## config.mk

```make
export PLATFORM = asap7
export DESIGN_NAME = ss_scrambler
export DESIGN_NICKNAME = d
export VERILOG_FILES = /design/src/rtl/scram_pkg.sv /design/src/rtl/scram_core.sv /design/src/rtl/ss_scrambler.sv
export SDC_FILE = /design/constraint.sdc
export NUM_CORES = 1
export LEC_CHECK = 0
export BUFFER_PORTS_ARGS = -buffer_cell BUFx2_ASAP7_75t_R
export CAP_MARGIN = 10
export CORE_UTILIZATION = 25
export CORNER = TC
export DETAILED_ROUTE_END_ITERATION = 10
export PLACE_DENSITY_LB_ADDON = 0.2
export SETUP_SLACK_MARGIN = 15.0
export SYNTH_ARGS = -nofsm -noshare
export SYNTH_HDL_FRONTEND = slang
export SYNTH_SLANG_ARGS = --single-unit
```

## constraint.sdc

```tcl
# times in ps, capacitances in fF
create_clock -name clk -period 230 [get_ports clk]
set_input_delay 23 -clock clk [delete_from_list [all_inputs] [get_ports clk]]
set_output_delay 23 -clock clk [all_outputs]
set_load 5 [all_outputs]
```

## src/rtl/scram_pkg.sv

```systemverilog
// rtl/scram_pkg.sv - shared constants and word-level datapath function for the self-synchronous scrambler
package scram_pkg;

    localparam int SCRAM_MAX_W     = 64;
    localparam int SCRAM_MAX_LEN   = 64;
    localparam int MODE_SCRAMBLE   = 0;
    localparam int MODE_DESCRAMBLE = 1;

    typedef struct packed {
        logic [SCRAM_MAX_W-1:0]   word;
        logic [SCRAM_MAX_LEN-1:0] hist;
    } scram_res_t;

    // hist[k-1] holds the line bit k positions back; bits above w/len are don't-care.
    function automatic scram_res_t scram_word(
        input logic [SCRAM_MAX_W-1:0]   data,
        input logic [SCRAM_MAX_LEN-1:0] hist,
        input logic [SCRAM_MAX_LEN-1:0] taps,
        input int                       mode,
        input int                       w
    );
        scram_res_t               res;
        logic [SCRAM_MAX_LEN-1:0] h;
        logic                     s;
        logic                     line;
        res  = '0;
        h    = hist;
        s    = 1'b0;
        line = 1'b0;
        for (int i = SCRAM_MAX_W - 1; i >= 0; i--) begin
            if (i < w) begin
                s           = data[i] ^ (^(h & taps));
                line        = (mode == MODE_DESCRAMBLE) ? data[i] : s;
                res.word[i] = s;
                h           = {h[SCRAM_MAX_LEN-2:0], line};
            end
        end
        res.hist = h;
        return res;
    endfunction

endpackage

```

## src/rtl/scram_core.sv

```systemverilog
// rtl/scram_core.sv - history register, lock counter and unrolled bit datapath
module scram_core
    import scram_pkg::*;
#(
    parameter int             W    = 4,
    parameter int             LEN  = 3,
    parameter logic [LEN-1:0] TAPS = 3'b110,
    parameter int             MODE = MODE_SCRAMBLE,
    parameter logic [LEN-1:0] SEED = '0
) (
    input  logic         clk,
    input  logic         rst_n,
    input  logic         flush_i,
    input  logic         en_i,
    input  logic [W-1:0] data_i,
    output logic [W-1:0] word_o,
    output logic         locked_o
);

    localparam int CNT_W = $clog2(LEN + 1);

    logic [LEN-1:0]   hist_q, hist_d, hist_cur;
    logic [CNT_W-1:0] cnt_q, cnt_d, cnt_cur;
    scram_res_t       res;
    logic             unused_res;

    // A flush in the same cycle as an accept makes that word start from SEED.
    assign hist_cur = flush_i ? SEED : hist_q;
    assign cnt_cur  = flush_i ? '0 : cnt_q;

    assign res = scram_word(SCRAM_MAX_W'(data_i), SCRAM_MAX_LEN'(hist_cur),
                            SCRAM_MAX_LEN'(TAPS), MODE, W);

    assign word_o     = res.word[W-1:0];
    assign unused_res = ^res;
    assign locked_o   = (MODE == MODE_SCRAMBLE) ? 1'b1 : (int'(cnt_cur) >= LEN);

    always_comb begin
        hist_d = hist_cur;
        cnt_d  = cnt_cur;
        if (en_i) begin
            hist_d = res.hist[LEN-1:0];
            if (int'(cnt_cur) + W >= LEN) begin
                cnt_d = CNT_W'(LEN);
            end else begin
                cnt_d = cnt_cur + CNT_W'(W);
            end
        end
    end

    always_ff @(posedge clk or negedge rst_n) begin
        if (!rst_n) begin
            hist_q <= SEED;
            cnt_q  <= '0;
        end else begin
            hist_q <= hist_d;
            cnt_q  <= cnt_d;
        end
    end

endmodule

```

## src/rtl/ss_scrambler.sv

```systemverilog
// rtl/ss_scrambler.sv - valid/ready wrapper with output register and bypass around scram_core
module ss_scrambler
    import scram_pkg::*;
#(
    parameter int             W    = 4,
    parameter int             LEN  = 3,
    parameter logic [LEN-1:0] TAPS = 3'b110,
    parameter int             MODE = MODE_SCRAMBLE,
    parameter logic [LEN-1:0] SEED = '0
) (
    input  logic         clk,
    input  logic         rst_n,
    input  logic         flush,
    input  logic         in_valid,
    output logic         in_ready,
    input  logic [W-1:0] in_data,
    input  logic         in_bypass,
    output logic         out_valid,
    input  logic         out_ready,
    output logic [W-1:0] out_data,
    output logic         out_locked
);

    logic         accept;
    logic [W-1:0] core_word;
    logic         core_locked;
    logic         out_valid_q, out_valid_d;
    logic [W-1:0] out_data_q, out_data_d;
    logic         out_locked_q, out_locked_d;

    assign in_ready = !out_valid_q || out_ready;
    assign accept   = in_valid && in_ready;

    scram_core #(
        .W    (W),
        .LEN  (LEN),
        .TAPS (TAPS),
        .MODE (MODE),
        .SEED (SEED)
    ) u_core (
        .clk      (clk),
        .rst_n    (rst_n),
        .flush_i  (flush),
        .en_i     (accept && !in_bypass),
        .data_i   (in_data),
        .word_o   (core_word),
        .locked_o (core_locked)
    );

    always_comb begin
        out_valid_d  = out_valid_q;
        out_data_d   = out_data_q;
        out_locked_d = out_locked_q;
        if (accept) begin
            out_valid_d  = 1'b1;
            out_data_d   = in_bypass ? in_data : core_word;
            out_locked_d = in_bypass || core_locked;
        end else if (out_ready) begin
            out_valid_d = 1'b0;
        end
    end

    always_ff @(posedge clk or negedge rst_n) begin
        if (!rst_n) begin
            out_valid_q  <= 1'b0;
            out_data_q   <= '0;
            out_locked_q <= 1'b0;
        end else begin
            out_valid_q  <= out_valid_d;
            out_data_q   <= out_data_d;
            out_locked_q <= out_locked_d;
        end
    end

    assign out_valid  = out_valid_q;
    assign out_data   = out_data_q;
    assign out_locked = out_locked_q;

endmodule
```

==> metrics.csv, run 1 <==
stage,metric,value,unit
finish,final_cells,136,
die,die-area,64.1,µm²
yosys,ys.warnings.count,1,
drt,vias,613,
finish,area_growth,34.2,%
critical_path,critPathKind,register to register,
clock_tree,cts_sinks,9,
drt,drt_wl_total,160,µm
critical_path,path_max_fanout,3,
clock_tree,cts_buffers,3,
timing,hold_viol_final,0,
drt,drt_iter0_markers,14,
yosys,syn_avg_cell_area,0.141,µm²
clock_tree,root_buffer,BUFx2,
drt,drc,0,
pwr,power.density,12100,nW/µm²
yosys,ys_ff_latch,9,
timing,rsz0062_at_grt,true,
placement,dpl-instance-area,11.5,µm²
clock_tree,cts_repair_resize_count,0,
critical_path,arrival,245,ps
timing,post-route-period-util,96.9,%
drt,vias_per_cell,4.51,
finish,antenna_cells,0,
die,rows,21,
yosys,synth_top_area_share,37.8,%
yosys,synthCells,64,
yosys,yosysUniqueCellTypes,20,
die,die_w,8.01,µm
critical_path,start_kind,register,
finish,ff_latch_area,3.41,µm²
yosys,yosysMostFrequentCell,DFFASRHQNx1,
grt,track_usage,3.37,%
critical_path,crit_required,252,ps
timing,skew,2.08,ps
yosys,syn-cell-area,9.03,µm²
grt,grt_pass1_vias,602,
yosys,synth_async_sr_flop_share,100,%
timing,max_slew_margin,85.2,%
finish,finish.net_count,105,
finish,drive_above_1_share,40.4,%
drt,dr.pass1.iters,2,
timing,tns,0,ps
finish,multiInputGateArea,4.87,µm²
clock_tree,clk-insertion-delay-late,39,ps
yosys,synth_top_area_cell,DFFASRHQNx1,
clock_tree,cts-htree-levels,1,
die,die_h,8.01,µm
placement,dpl.cell_count,128,
die,initial_core_util,26.8,%
drt,wl_m4,17,µm
yosys,synth_top_flop_cell,DFFASRHQNx1,
worst_hold_path,hp-class,input pin to asynchronous set/reset pin,
critical_path,worst_setup_path_end_kind,register,
finish,final_area,12.1,µm²
finish,fillers,177,
outcome,status,"finished, final reports clean",
yosys,synth.area.top_cells,"DFFASRHQNx1 38%, XNOR2x1 9.7%, XNOR2x2 8.9%",
timing,setup_viol,0,
clock_tree,cts_buffer_depth,2,
clock_tree,cts_tree,done,
finish,postLayoutCoreUtil,36.0,%
grt,grt_max_degree,11,
pwr,p_leak,7.88,nW
clock_tree,clk_pin_slew,19,ps
yosys,ys_seq_area_share,37.8,%
timing,worst_pin_slew,47.4,ps
drt,antenna_left,0,
placement,numPortBuffers,16,
yosys,synthTopCellsByCount,"9 x DFFASRHQNx1, 8 x INVx1, 6 x AO21x1, 6 x OR3x1",
flow_run,maxCapViolCount,0,
critical_path,reg2reg_depth,5,
drt,m3_length,68,µm
grt,grt_pass1_wl,267,µm
timing,max_freq,4490,MHz
timing,fin_crit,223,ps
grt,grt_overflow,0,
drt,wl_m2,65,µm
drt,wl_per_cell,1.18,µm
placement,post-dp-hpwl,131,µm
timing,drv_slew,0,
pwr,vdd_drop_max,1880,µV
die,io_pins,17,
placement,gp_routability_congestion,0.458,
die,core,33.7,µm²
[report_power, final]
part           switching (mW)  internal (mW)
clock network          0.0166         0.0176
registers             0.00357         0.0451
logic                  0.0328         0.0315
[cells in the final DEF, fill, tap and decap left out]
cell	n
AND2x2	1
AND3x1	4
AO21x1	6
AO21x2	1
BUFx2	22
BUFx3	3
DFFASRHQNx1	9
INVx1	8
NAND2x1	2
NOR2x1	2
OA21x2	4
OAI21x1	4
OR2x2	1
OR2x4	1
OR3x1	6
TIEHIx1	9
XNOR2x1	5
XNOR2x2	5
XOR2x1	1
[kinds of logic after synthesis]
kind of cell | synth area share, %
buffers and inverters | 7.75
AOI/OAI and AO/OA | 16.6
and+or+nand+nor | 16.8
other | 0.485
DFF | 37.8
xor gates and xnor gates | 20.5
[per-layer routing]
| layer | vias up | GRT usage (%) | share of wire, % |
|---|---|---|---|
| M7 | - | 0 | 0 |
| M6 | 0 | 0 | 0 |
| M5 | 0 | 2.57 | 5.6 |
| M4 | 8 | 1.63 | 11 |
| M3 | 36 | 5.65 | 43 |
| M2 | 324 | 7.03 | 41 |
| M1 | 245 | - | - |
[path summary, 6_finish.rpt]
path | endpoint | slack (ps) | startpoint
max | out_data[1] | 7 | u_core.hist_q[0]
min | out_locked | 10 | rst_n
max reg2reg | out_data[1] | 7 | u_core.hist_q[0]
min reg2reg | out_locked | 67 | out_locked
max in group asynchronous | out_data[3] | 204 | rst_n
min in group clk | u_core.hist_q[0] | 12 | in_data[0]
[state kept, by name, summed over array words and instances, names as in the netlist]
name	flops
out_data	4
u_core.hist_q	3
out_locked	1
out_valid	1
[through the flow]
stage,setup slack [ps],power (mW),hold slack [ps]
3_5_place_dp,8.88,0.111,25.7
6_report,7.14,0.147,10.3
4_1_cts,5.56,0.148,9.70
3_3_place_gp,9.63,0.111,26.0
5_1_grt,1.70,0.153,9.54
2_1_floorplan,13.8,0.0990,1.84
[cell type report]
class                           count  share of cell area, %
Sequential cell                     9                   28.2
Timing Repair Buffer               21                   13.0
Tie cell                            9                   3.25
Tap cell                           42                   10.1
Multi-Input combinational cell     43                   40.2
Clock buffer                        4                   2.41
Inverter                            8                   2.89
[critical path: stages, from the launching register on]
cell         delay (ps)
DFFASRHQNx1          74
XNOR2x1              36
XNOR2x1              29
OR3x1                21
AND3x1               25
OA21x2               21
[timing repair]
| item | CTS | global route |
|---|---|---|
| hold buffers | 2 | 0 |
| hold endpoints to repair | 9 | 0 |
| setup buffers | 1 | 1 |
| cloned | 0 | 0 |
| endpoints found under the setup margin | 4 | 7 |
| pin swaps | 2 | 2 |
Power figures use the tool's default switching activity.
==> run 2, diff against run 1 <==
==> constraint.sdc (replaced) <==
# times in ps, capacitances in fF
create_clock -name clk -period 210 [get_ports clk]
set_input_delay 10.5 -clock clk [delete_from_list [all_inputs] [get_ports clk]]
set_output_delay 10.5 -clock clk [all_outputs]
set_load 5 [all_outputs]
==> metrics.csv, run 2 (synthesis gave the netlist of run 1 again) <==
stage,metric,value,unit
timing,setup_slack,-14.7,ps
placement,post-dp-hpwl,133,µm
timing,skew,2.32,ps
die,die_w,8.01,µm
timing,setup_viol,7,
finish,largest_reg_flops,4,
die,io_pins,17,
outcome,violations,setup timing,
clock_tree,cts_buffer_depth,2,
finish,final_area,12.7,µm²
placement,pre_cts_ws,-12.0,ps
timing,max_slew_margin,84.3,%
worst_hold_path,hp-class,input pin to register,
critical_path,cp_cell_sequence,XNOR2x1 > XNOR2x1 > OR3x1 > AND3x1 > OA21x2,
die,die_h,8.01,µm
drt,drt_wl_total,159,µm
clock_tree,cts_sinks,9,
critical_path,start_kind,register,
die,die-area,64.1,µm²
critical_path,path_max_fanout,3,
drt,dr.pass1.iters,2,
pwr,total_power,164,µW
critical_path,cp_top_family,flip-flops,
timing,tns,-43.8,ps
flow_run,maxCapViolCount,0,
finish,postLayoutCoreUtil,37.7,%
timing,post-route-period-util,107,%
placement,dpl.cell_count,132,
critical_path,cp_slowest_cell,DFFASRHQNx1,
clock_tree,cts_tree,done,
finish,area_growth,40.5,%
critical_path,r2r_slack,-15,ps
placement,dpl-instance-area,11.9,µm²
timing,worst_pin_slew,50.2,ps
drt,vias_per_cell,4.46,
drt,wl_m2,70,µm
drt,drc,0,
finish,final_common_cell,BUFx2,
pwr,power.density,12900,nW/µm²
critical_path,worst_setup_path_end_kind,register,
critical_path,max_stage_delay,75,ps
pwr,p_leak,8.63,nW
critical_path,critPathKind,register to register,
drt,vias,634,
clock_tree,cts-htree-levels,1,
critical_path,crit_buf_inv,0,
die,rows,21,
timing,max_freq,4450,MHz
grt,grt_pass1_wl,283,µm
timing,rsz0062_at_grt,true,
finish,drive_above_1_share,44.0,%
die,initial_core_util,26.8,%
die,core,33.7,µm²
grt,track_usage,3.46,%
critical_path,crit_required,232,ps
drt,m3_length,63,µm
drt,drt_iter0_markers,7,
finish,finish.net_count,111,
timing,drv_slew,0,
placement,gp_routability_congestion,0.468,
timing,hold_viol_final,0,
drt,antenna_left,0,
grt,grt_overflow,0,
outcome,status,finished with violations,
finish,final_cell_mix,"23 x BUFx2, 9 x DFFASRHQNx1, 9 x TIEHIx1",
clock_tree,clk-insertion-delay-late,39,ps
finish,antenna_cells,0,
clock_tree,root_buffer,BUFx2,
grt,grt_pass1_vias,628,
drt,wl_per_cell,1.12,µm
clock_tree,cts_buffers,3,
pwr,vdd_drop_max,2000,µV
finish,final_cells,142,
grt,grt_max_degree,11,
critical_path,arrival,247,ps
drt,wl_m4,16,µm
placement,numPortBuffers,16,
timing,fin_crit,225,ps
timing,whs,1.13,ps
critical_path,cpMostUsedCell,XNOR2x1,
clock_tree,clk_pin_slew,19,ps
==> run 2: layout make-up <==
type | instances | area (µm²)
Inverter | 8 | 0.350
Sequential cell | 9 | 3.41
Fill cell | 175 | 21.0
Multi-Input combinational cell | 43 | 4.87
Clock buffer | 4 | 0.292
Tie cell | 9 | 0.394
Timing Repair Buffer | 27 | 2.14
Tap cell | 42 | 1.22
==> run 2: repair_timing <==
action                                 in CTS  in global routing
endpoints found under the hold margin      10                  0
hold buffers                                4                  0
resized for setup                           1                  1
pin swaps                                   2                  2
cloned                                      0                  0
setup endpoints to repair                   8                  8
setup buffers                               1                  1
==> run 2: layer usage <==
layer  GRT usage (%)  share of wire (%)
M7                 0                  0
M6                 0                  0
M5              2.30                5.0
M4              1.32                 10
M3              5.51                 40
M2              8.16                 44
==> run 2: path summary, 6_finish.rpt <==
check	startpoint	to	cells after the start
max in group asynchronous	rst_n	out_data[3]	4
hold / removal	in_valid	out_valid	3
setup / recovery	u_core.hist_q[0]	out_data[1]	5
min in group asynchronous	rst_n	out_locked	4
setup reg to reg	u_core.hist_q[0]	out_data[1]	5
hold reg to reg	out_locked	out_locked	2
==> run 2: worst register-to-register path: stages, from the launching register on <==
cell	delay [ps]
DFFASRHQNx1	75
XNOR2x1	37
XNOR2x1	29
OR3x1	21
AND3x1	25
OA21x2	21
==> run 2: where the power goes <==
group	total [mW]	internal (mW)	switching, mW
Combinational	0.0731	0.0372	0.0359
Clock	0.0373	0.0192	0.0180
Sequential	0.0536	0.0495	0.00413
Total	0.164	0.106	0.0580
